<file path="src/rtl/sync_join_pkg.sv">
// Shared channel types and sizing helpers for the join datapath.
// Provides: pkt_t, join_pkt_t {hi, lo}, clog2_min1(), PTR_W.
package chan_pkg;

    localparam int PKT_W = 4;

    typedef logic [PKT_W-1:0] pkt_t;

    typedef struct packed {
        pkt_t hi;
        pkt_t lo;
    } join_pkt_t;

    // ceil(log2(n)), but never below 1 so a 1-entry index still has a bit
    function automatic int clog2_min1(input int n);
        int r;
        r = 0;
        for (int i = 0; i < 31; i++) begin
            if ((1 << i) < n) r = i + 1;
        end
        return (r < 1) ? 1 : r;
    endfunction

    // pointer width for the default 2-entry FIFO (index bits + wrap bit)
    localparam int PTR_W = clog2_min1(2) + 1;

endpackage

</file>
<file path="src/rtl/sync_join_fifo.sv">
// Synchronous FIFO with wrap-bit pointers; one instance buffers each join input.
// Ports: clk, rst (sync, high), push/data in, pop in, full/empty/head out.
module sync_fifo
    import chan_pkg::*;
#(
    parameter int WIDTH = 4,
    parameter int DEPTH = 2
) (
    input  logic             clk,
    input  logic             rst,
    input  logic             push,
    input  logic [WIDTH-1:0] data,
    input  logic             pop,
    output logic             full,
    output logic             empty,
    output logic [WIDTH-1:0] head
);

    localparam int AW = clog2_min1(DEPTH);

    logic [AW:0]      wp;
    logic [AW:0]      rp;
    logic [WIDTH-1:0] mem [DEPTH];

    logic do_push;
    logic do_pop;

    // full: same slot, opposite lap
    assign full    = (wp[AW] != rp[AW]) && (wp[AW-1:0] == rp[AW-1:0]);
    assign empty   = (wp == rp);
    assign head    = mem[rp[AW-1:0]];
    assign do_push = push && !full;
    assign do_pop  = pop && !empty;

    always_ff @(posedge clk) begin
        if (rst) begin
            wp <= '0;
            rp <= '0;
        end else begin
            if (do_push) wp <= wp + 1'b1;
            if (do_pop)  rp <= rp + 1'b1;
        end
    end

    always_ff @(posedge clk) begin
        if (do_push) mem[wp[AW-1:0]] <= data;
    end

endmodule

</file>
<file path="src/rtl/sync_join.sv">
// Two-input join: pairs heads of two buffered channels into {l1,l0} through an FL-stage pipe.
// Ports: l0/l1 valid/ready/data in, r valid/ready/data out; clk, rst (sync, high).
module sync_join
    import chan_pkg::*;
#(
    parameter int WIDTH      = 4,
    parameter int DEPTH      = 2,
    parameter int FL         = 2,
    parameter int INIT_TOKEN = 1
) (
    input  logic               clk,
    input  logic               rst,
    input  logic [WIDTH-1:0]   l0_data,
    input  logic               l0_valid,
    output logic               l0_ready,
    input  logic [WIDTH-1:0]   l1_data,
    input  logic               l1_valid,
    output logic               l1_ready,
    output logic [2*WIDTH-1:0] r_data,
    output logic               r_valid,
    input  logic               r_ready
);

    logic             full0;
    logic             empty0;
    logic             full1;
    logic             empty1;
    logic [WIDTH-1:0] head0;
    logic [WIDTH-1:0] head1;
    logic             fire;

    logic [FL:1]        v;
    logic [FL:1]        adv;
    logic [2*WIDTH-1:0] d [1:FL];

    sync_fifo #(.WIDTH(WIDTH), .DEPTH(DEPTH)) u_fifo0 (
        .clk   (clk),
        .rst   (rst),
        .push  (l0_valid),
        .data  (l0_data),
        .pop   (fire),
        .full  (full0),
        .empty (empty0),
        .head  (head0)
    );

    sync_fifo #(.WIDTH(WIDTH), .DEPTH(DEPTH)) u_fifo1 (
        .clk   (clk),
        .rst   (rst),
        .push  (l1_valid),
        .data  (l1_data),
        .pop   (fire),
        .full  (full1),
        .empty (empty1),
        .head  (head1)
    );

    // full flags come straight from pointer flops, so ready has no input path
    assign l0_ready = !full0;
    assign l1_ready = !full1;

    // advance chain, resolved from the output back toward stage 1
    always_comb begin
        adv     = '0;
        adv[FL] = v[FL] && r_ready;
        for (int k = FL - 1; k >= 1; k--) begin
            adv[k] = v[k] && (!v[k+1] || adv[k+1]);
        end
    end

    assign fire = !empty0 && !empty1 && (!v[1] || adv[1]);

    for (genvar k = 1; k <= FL; k++) begin : g_stage
        localparam logic RST_V = (k == FL) && (INIT_TOKEN != 0);

        logic               load;
        logic [2*WIDTH-1:0] nxt;

        if (k == 1) begin : g_first
            assign load = fire;
            assign nxt  = {head1, head0};
        end else begin : g_next
            assign load = adv[k-1];
            assign nxt  = d[k-1];
        end

        always_ff @(posedge clk) begin
            if (rst) begin
                v[k] <= RST_V;
                d[k] <= '0;
            end else if (load) begin
                v[k] <= 1'b1;
                d[k] <= nxt;
            end else if (adv[k]) begin
                v[k] <= 1'b0;
            end
        end
    end

    assign r_valid = v[FL];
    assign r_data  = d[FL];

endmodule

</file>
<file path="config.mk">
export PLATFORM = asap7
export DESIGN_NAME = sync_join
export DESIGN_NICKNAME = d
export VERILOG_FILES = /design/src/rtl/sync_join_pkg.sv /design/src/rtl/sync_join_fifo.sv /design/src/rtl/sync_join.sv
export SDC_FILE = /design/constraint.sdc
export NUM_CORES = 1
export LEC_CHECK = 0
export BUFFER_PORTS_ARGS = -buffer_cell BUFx2_ASAP7_75t_R
export CAP_MARGIN = 20
export CORE_MARGIN = 1.5
export CORE_UTILIZATION = 52
export CORNER = TC
export DETAILED_ROUTE_END_ITERATION = 10
export MAX_ROUTING_LAYER = M5
export PLACE_DENSITY = 0.86
export SETUP_SLACK_MARGIN = 5.0
export SLEW_MARGIN = 20
export SYNTH_ARGS = -nofsm -noshare
export SYNTH_HDL_FRONTEND = slang
export SYNTH_SLANG_ARGS = --single-unit
export TNS_END_PERCENT = 5
</file>
<file path="constraint.sdc">
# times in ps, capacitances in fF
create_clock -name clk -period 240 [get_ports clk]
set_input_delay 24 -clock clk [delete_from_list [all_inputs] [get_ports clk]]
set_output_delay 24 -clock clk [all_outputs]
set_load 3 [all_outputs]
</file>
==> results.toml, run 1 <==
[routing]
drt-total-wl_um = 425
dr_wl_m4_um = 26
dr_total_vias = 1758
wl_m2_um = 188
drt_iter0_drc = 35
ant_nets = 0
viasPerCell = 5.86
highest_layer = "M5"
drcViolationCount = 0
first_pass_iters = 2
wl_m3_um = 194
avgRoutedWirePerCell_um = 1.42

[layout]
nets = 260
num-fill-cells = 273
multiInputGateArea_um2 = 12.1
drive_gt1_share_pct = 40.7
fin_cells = 300
mostFrequentLayoutCells = "DFFHQNx1, BUFx2, INVx1"
diodes = 0
postLayoutCoreUtil_pct = 63.9
final_cell_area_um2 = 32.4
seq_area_um2 = 12.8
final_common_cell = "DFFHQNx1"
syn2layout_area_growth_pct = 18.4

[sta]
rsz0062_at_grt = "yes"
clock.fmax_ghz = 4.13
fin_worst_skew_ps = 5.35
min_period_over_period_pct = 101
maxSlewHeadroom_pct = 67.6
worstMarginPinSlew_ps = 104
setup_ws_ps = -2.00
hold_violations = 0
setup_viol = 1
period_minus_slack_ps = 242
maxSlewViolCount = 0

[synth]
synth.top_cell.area_share_pct = 46.8
synth_ff_type = "DFFHQNx1"
synthCells = 203
ys_ff_latch = 44
ys_types = 23
async_flop_share_pct = 0
yosysTopAreaCell = "DFFHQNx1"
synth.avg_cell_area_um2 = 0.135
synth_area_leaders = "DFFHQNx1, NAND2x1, OA21x2"
synth_warnings = 1
syn-cell-area_um2 = 27.4
ys_seq_area_share_pct = 46.8
syn_nets = 216

[grt]
grtUsageTotal_pct = 6.74
grt_max_degree = 23
grt_pass1_wl_um = 738
grt.overflow.total = 0
grt_pass1_vias = 1733

[worst_setup_path]
r2r_cells = 4
worstPathRequired_ps = 216
worst_r2r_endpoint = "u_fifo1.rp[0]"
cp-startpoint = "u_fifo1.rp[1]"
rr_startpoint = "u_fifo1.rp[1]"
path_cells = "BUFx3, XOR2x2, NAND2x2, BUFx6f"
crit_type = "register to output pin"
crit_path_start_kind = "register"
worst_setup_path_end_kind = "output pin"
path_max_fanout = 2
worstPathArrival_ps = 218
crit_slowest_cell = "DFFHQNx1"
max_stage_delay_ps = 65
r2r_slack_ps = 4

[clock_tree]
cts_max_level = 2
cts_num_sinks = 44
cts-root-buf = "BUFx2"
insertion_delay_ps = 54
cts_max_path_buffers = 2
cts_inserted_buffers = 5
clkTransAtPathRegs_ps = 38
cts_tree = "done"

[status]
violations = "setup timing"
status = "finished with violations"

[placed_design]
place_area_um2 = 30.4
dp_cells = 276
dp_hpwl_um = 302
io_buffers = 23
place_congestion = 0.527

[die]
die_width_um = 10.3
fp.dieH_um = 10.3
initial_core_util_pct = 54.0
core_area_um2 = 50.8
design.portCount = 24
die_area_um2 = 105
num_rows = 26

[power]
p_per_area_nw_per_um2 = 19200
vdd_drop_max_mv = 3.83
power_leakage_nw = 28.4

[job]
maxCapViolations = 0

[hold_path]
min_path_type = "primary input to register"
hp-start = "l0_data[3]"
min_to = "u_fifo0.mem[1][3]"
hold_depth = 3
-- through the flow --
step / power (W) / hold WS, ps / setup slack, ps / setup TNS [ps]
after floorplan: 0.000503 / 32.2 / -0.409 / -0.409
final: 0.000624 / 2.04 / -2.00 / -2.00
after global placement: 0.000519 / 49.5 / 13.4 / 0
after CTS: 0.000622 / 1.44 / 3.68 / 0
after detailed placement: 0.000521 / 50.7 / 11.8 / 0
after global routing: 0.000643 / 0.191 / -8.70 / -19.5
-- routing by layer --
metal  global-route usage [%]  up-vias
M7                          -        -
M6                          -        0
M5                       1.88        0
M4                       1.75       17
M3                       9.48       78
M2                       12.2      916
M1                          -      747
-- state kept, by name (all words and copies together), names as in the netlist, named ones only --
| name | cells |
|---|---|
| d | 16 |
| r_valid | 1 |
| u_fifo0.mem | 8 |
| u_fifo0.rp | 2 |
| u_fifo0.wp | 2 |
| u_fifo1.mem | 8 |
| u_fifo1.rp | 2 |
| u_fifo1.wp | 2 |
| v | 1 |
-- power breakdown --
group	internal, W	total [W]	leakage, nW	switching [W]
Combinational	0.000100	0.000187	17.9	0.0000870
Sequential	0.000294	0.000333	9.91	0.0000396
Clock	0.0000370	0.000103	0.614	0.0000664
-- synthesized netlist by cell type (5+ instances only) --
| master | number |
|---|---|
| AO21x1 | 14 |
| AND3x1 | 8 |
| OAI22x1 | 8 |
| OA21x2 | 14 |
| OR3x1 | 5 |
| BUFx2 | 8 |
| NAND2x1 | 20 |
| AO21x2 | 6 |
| INVx1 | 31 |
| NOR2x1 | 9 |
| OA211x2 | 10 |
| DFFHQNx1 | 44 |
-- critical path, delay by kind of cell (launching register included) --
kind / cells / cell delay [ps]
xor gates and xnor gates: 1 / 38
DFF: 1 / 65
and+or+nand+nor: 1 / 12
buffers and inverters: 2 / 47
-- how the worst max path moves through the flow --
stage | end | slack, ps | cells past startpoint
final | l1_ready | -2 | 4
after global routing | l1_ready | -9 | 4
after CTS | l0_ready | 4 | 4
after detailed placement | register | 12 | 4
after global placement | register | 13 | 4
after floorplan | u_fifo0.rp[1] | -0.4 | 5
-- timing repair --
action | 4_1_cts | 5_1_grt
endpoints found under the hold margin | 19 | 0
gates resized for setup | 2 | 2
setup buffers | 4 | 0
endpoints found under the setup margin | 2 | 15
pin swaps | 2 | 3
hold buffers | 12 | 0
-- kinds of logic after synthesis --
kind of cell	synth area share [%]
compound gates	24.5
simple gates	14.8
flops	46.8
buf+inv	9.10
xor+xnor	4.79
-- layout make-up --
class	instances	area share (%)
Clock buffer	8	1.93
Sequential cell	44	39.6
Inverter	31	4.18
Multi-Input combinational cell	115	37.4
Tap cell	52	4.67
Timing Repair Buffer	50	12.2
(Power assumes the default switching activity.)
==> run 2, diff against run 1 <==
- CORE_UTILIZATION: 52 -> 45
- PLACE_DENSITY: 0.86 -> 0.77
==> run 2 against run 1 <==
Against the previous run: the flow now finishes without violations; cell count increased by 2.0%; sequential share of layout area decreased by 0.20 points; clock skew decreased by 0.88 ps; final area increased by 0.63%; non-clock buffer count increased by 2; via count decreased by 1.9%; critical path depth unchanged; global-route usage decreased by 0.69 points; critical path type unchanged; largest cell class unchanged.
==> results.toml, run 2 (synthesis results as in run 1) <==
[layout]
largest_reg_flops = 16
drive_gt1_share_pct = 41.2
diodes = 0
final_common_cell = "BUFx2"
final_cell_area_um2 = 32.6
fin_cells = 306
syn2layout_area_growth_pct = 19.1
nets = 262
regMostFlops = "d"
mostFrequentLayoutCells = "BUFx2, DFFHQNx1, INVx1"

[routing]
viasPerCell = 5.64
avgRoutedWirePerCell_um = 1.31
first_pass_iters = 3
drcViolationCount = 0
dr_total_vias = 1725
dr_wl_m4_um = 26
ant_nets = 0
drt-total-wl_um = 401
drt_iter0_drc = 49
wl_m2_um = 177
wl_m3_um = 175

[clock_tree]
cts_tree = "done"
cts_num_sinks = 44
cts-root-buf = "BUFx2"
clkTransAtPathRegs_ps = 38
cts_max_level = 2
cts_max_path_buffers = 2
cts_inserted_buffers = 5
insertion_delay_ps = 54

[worst_setup_path]
path_buf_inv = 2
cp_common_cell = "BUFx3"
rr_startpoint = "u_fifo1.rp[1]"
worstPathRequired_ps = 216
cp_top_family = "flip-flops"
worst_setup_path_end_kind = "output pin"
path_cells = "BUFx3, XOR2x2, NAND2x1, BUFx3"
crit_slowest_cell = "DFFHQNx1"
cp-startpoint = "u_fifo1.rp[1]"
path_max_fanout = 2
crit_path_start_kind = "register"
max_stage_delay_ps = 64
crit_type = "register to output pin"
worstPathArrival_ps = 214

[grt]
grt_pass1_wl_um = 693
use_m3_pct = 8.43
grt_max_degree = 21
grt_pass1_vias = 1665
use_m2_pct = 10.7
grtUsageTotal_pct = 6.05
grt.overflow.total = 0
gr-usage-m4_pct = 1.42
grt_busiest_layer = "M2"

[die]
die_width_um = 10.8
die_area_um2 = 117
fp.dieH_um = 10.8
design.portCount = 24
core_area_um2 = 58.8
initial_core_util_pct = 46.6
num_rows = 28

[placed_design]
dp_slack_ps = -5.16
dp_hpwl_um = 299
place_congestion = 0.519
io_buffers = 23
dp_cells = 278
place_area_um2 = 30.4

[power]
power_w = 0.000624
vdd_drop_max_mv = 4.04
p_switching_w = 0.000191
power_leakage_nw = 28.4
intPower_w = 0.000433
p_per_area_nw_per_um2 = 19100
clock_power_share_pct = 16.5
power_frac_seq_pct = 53.7
switching_share_pct = 30.6
combPwrFrac_pct = 29.9

[sta]
setup_ws_ps = 1.54
period_minus_slack_ps = 238
maxSlewHeadroom_pct = 65.9
min_period_over_period_pct = 99.4
setup_viol = 0
fin_worst_skew_ps = 4.47
clock.fmax_ghz = 4.19
worstMarginPinSlew_ps = 109
tns_ps = 0
hold_violations = 0
rsz0062_at_grt = "yes"
maxSlewViolCount = 0

[job]
maxCapViolations = 0

[status]
status = "completed"

[hold_path]
min_path_type = "primary input to register"
hp-start = "l1_data[1]"
==> run 2: cell types whose count changed in the layout (fill, tap and decap cells not counted), sizes merged <==
| cell | previous run | this run |
|---|---|---|
| BUF | 58 | 60 |
==> run 2: worst register-to-register path: stages (launching register included) <==
cell	delay (ps)
DFFHQNx1	65
XNOR2x2	41
AO222x2	63
OAI21x1	20
AND3x2	29
==> run 2: routing by layer <==
layer | vias to the layer above | share of wire (%)
M7 | - | 0
M1 | 751 | -
M5 | 0 | 5.2
M6 | 0 | 0
M2 | 890 | 44
M3 | 67 | 44
M4 | 17 | 6.5
==> run 2: power by group through the flow <==
| stage | clock (W) | sequential [W] | combinational, W |
|---|---|---|---|
| floorplan | 0 | 0.000337 | 0.000166 |
| global placement | 0 | 0.000346 | 0.000170 |
| detailed placement | 0 | 0.000347 | 0.000171 |
| CTS | 0.000105 | 0.000335 | 0.000186 |
| global route | 0.000110 | 0.000338 | 0.000197 |
| finish | 0.000103 | 0.000335 | 0.000186 |
==> run 2: layout make-up <==
| class | instances | area (um^2) |
|---|---|---|
| Fill cell | 292 | 26.1 |
| Multi-Input combinational cell | 115 | 12.1 |
| Clock buffer | 8 | 0.627 |
| Sequential cell | 44 | 12.9 |
| Timing Repair Buffer | 52 | 4.08 |
| Inverter | 31 | 1.36 |
| Tap cell | 56 | 1.63 |
==> run 2: timing repair <==
item                                    CTS  global route
resized for setup                         3             0
hold buffers                             13             2
pin swaps                                 4             1
setup buffers                             4             1
endpoints found under the setup margin   16             2
endpoints found under the hold margin    19             2
==> run 2: path summary, 6_finish.rpt <==
kind                       end  slack (ps)  cells past startpoint
min          u_fifo1.mem[1][1]           3                      3
max reg2reg      u_fifo0.rp[1]          10                      4
min reg2reg            d[2][5]          49                      1
max                   l1_ready           2                      4
==> run 2: metrics by stage <==
stage | hold slack, ps | utilization [%]
floorplan | 32.2 | -
global placement | 48.2 | 51.7
detailed placement | 48.1 | 51.7
CTS | 1.16 | 55.1
global route | 0.621 | 55.5
finish | 3.28 | 55.5
==> run 3, diff against run 2 <==
- CTS_BUF_LIST: unset -> BUFx4_ASAP7_75t_R
==> run 3 against run 2 <==
Against the previous run: non-clock buffer count shrank 3; worst setup slack gained 4.4 ps; die area is the same; global-route usage shrank 0.089 points; flip-flop and latch count is the same; critical endpoint unchanged; final area grew 0.13%; worst hold slack lost 3.0 ps; clock power grew 17%; routed wire length shrank 0.25%; largest cell class unchanged; sequential share of layout area shrank 0.053 points; highest routed layer unchanged.
==> results.toml, run 3 (synthesis results as in run 1) <==
[status]
status = "completed"

[sta]
hold_violations = 0
worstMarginPinSlew_ps = 108
rsz0062_at_grt = "yes"
maxSlewViolCount = 0
period_minus_slack_ps = 234
clock.fmax_ghz = 4.27
setup_viol = 0
fin_worst_skew_ps = 3.38
min_period_over_period_pct = 97.5
maxSlewHeadroom_pct = 66.2

[worst_setup_path]
worstPathRequired_ps = 216
worst_setup_path_end_kind = "output pin"
worstPathArrival_ps = 210
crit_type = "register to output pin"
path_max_fanout = 2
crit_path_start_kind = "register"

[placed_design]
place_congestion = 0.519
dp_cells = 278
io_buffers = 23
dp_hpwl_um = 299

[routing]
first_pass_iters = 3
drt_iter0_drc = 69
ant_nets = 0
drcViolationCount = 0
drt-total-wl_um = 400
viasPerCell = 5.60
avgRoutedWirePerCell_um = 1.32
dr_total_vias = 1697

[die]
num_rows = 28
initial_core_util_pct = 46.6
die_width_um = 10.8
core_area_um2 = 58.8
design.portCount = 24
die_area_um2 = 117
fp.dieH_um = 10.8

[clock_tree]
insertion_delay_ps = 56
cts_num_sinks = 44
cts-root-buf = "BUFx4"
cts_inserted_buffers = 5
clkTransAtPathRegs_ps = 25
cts_max_level = 2
cts_tree = "done"
cts_max_path_buffers = 2

[grt]
gr-usage-m4_pct = 1.56
use_m2_pct = 10.7
grt_pass1_wl_um = 690
grt_busiest_layer = "M2"
grtUsageTotal_pct = 5.96
grt_pass1_vias = 1658
grt_max_degree = 21
grt.overflow.total = 0
use_m3_pct = 8.29

[hold_path]
min_path_type = "primary input to register"

[layout]
largest_reg_flops = 16
final_common_cell = "DFFHQNx1"
diodes = 0
regMostFlops = "d"
syn2layout_area_growth_pct = 19.3
drive_gt1_share_pct = 40.9
num-fill-cells = 295
fin_cells = 303
mostFrequentLayoutCells = "DFFHQNx1, BUFx2, INVx1"
nets = 259

[power]
power_leakage_nw = 28.7
power_w = 0.000643
vdd_drop_max_mv = 4.38
p_per_area_nw_per_um2 = 19700

[job]
maxCapViolations = 0
## run 3: cell types whose count changed in the layout (fill, tap and decap cells not counted)
cell	before	now
BUFx2	43	33
BUFx3	15	14
BUFx4	0	7
BUFx4f	1	0
BUFx6f	1	2
INVx2	0	1
NAND2x1	20	19
NAND2x2	0	1
## run 3: final cells by class
class	count	area [um^2]	area share (%)
sequential	44	12.9	39.3
timing repair buffer	49	3.92	12.0
inverter	31	1.36	4.15
tap	56	1.63	5.00
multi-input combinational	115	12.1	37.2
clock buffer	7	0.714	2.19
clock inverter	1	0.0583	0.178
## run 3: timing repair
action	CTS	global route
hold buffers	12	0
endpoints found under the setup margin	15	2
setup buffers	4	1
endpoints found under the hold margin	19	0
gates resized for setup	2	3
pin swaps	1	3
## run 3: report_power, final
part	leakage [nW]	internal [W]	switching, W
sequential	9.97	0.000295	0.0000404
combinational	17.9	0.000102	0.0000857
clock	0.887	0.0000536	0.0000666
total	28.7	0.000450	0.000193
## run 3: critical path: stages (launching register included)
cell	delay (ps)
DFFHQNx1	60
BUFx3	25
XOR2x2	37
NAND2x2	12
BUFx6f	20
## run 3: stage by stage
| step | worst slack, ps | setup TNS (ps) | hold slack [ps] | instance area [um^2] | utilization [%] |
|---|---|---|---|---|---|
| finish | 5.96 | 0 | 0.280 | 32.7 | 55.6 |
| global route | -0.797 | -0.848 | 0.143 | 32.7 | 55.6 |
| CTS | 2.10 | 0 | 0.571 | 32.5 | 55.2 |
| detailed placement | -5.16 | -26.0 | 48.1 | 30.4 | 51.7 |
| global placement | -3.51 | -11.1 | 48.2 | 30.4 | 51.7 |
| floorplan | -0.409 | -0.409 | 32.2 | 27.4 | - |
## run 3: path summary, 6_finish.rpt
kind | from | to | slack [ps] | cells after the start
max | u_fifo1.rp[1] | l1_ready | 6 | 4
min | rst | v[1] | 0.3 | 3
max reg2reg | u_fifo1.rp[1] | u_fifo0.rp[1] | 13 | 4
min reg2reg | d[1][5] | d[2][5] | 52 | 1
## run 3: per-layer routing
layer / up-vias / routed length, um
M4: 14 / 24
M7: - / 0
M5: 0 / 20
M2: 881 / 180
M1: 745 / -
M6: 0 / 0
M3: 57 / 176
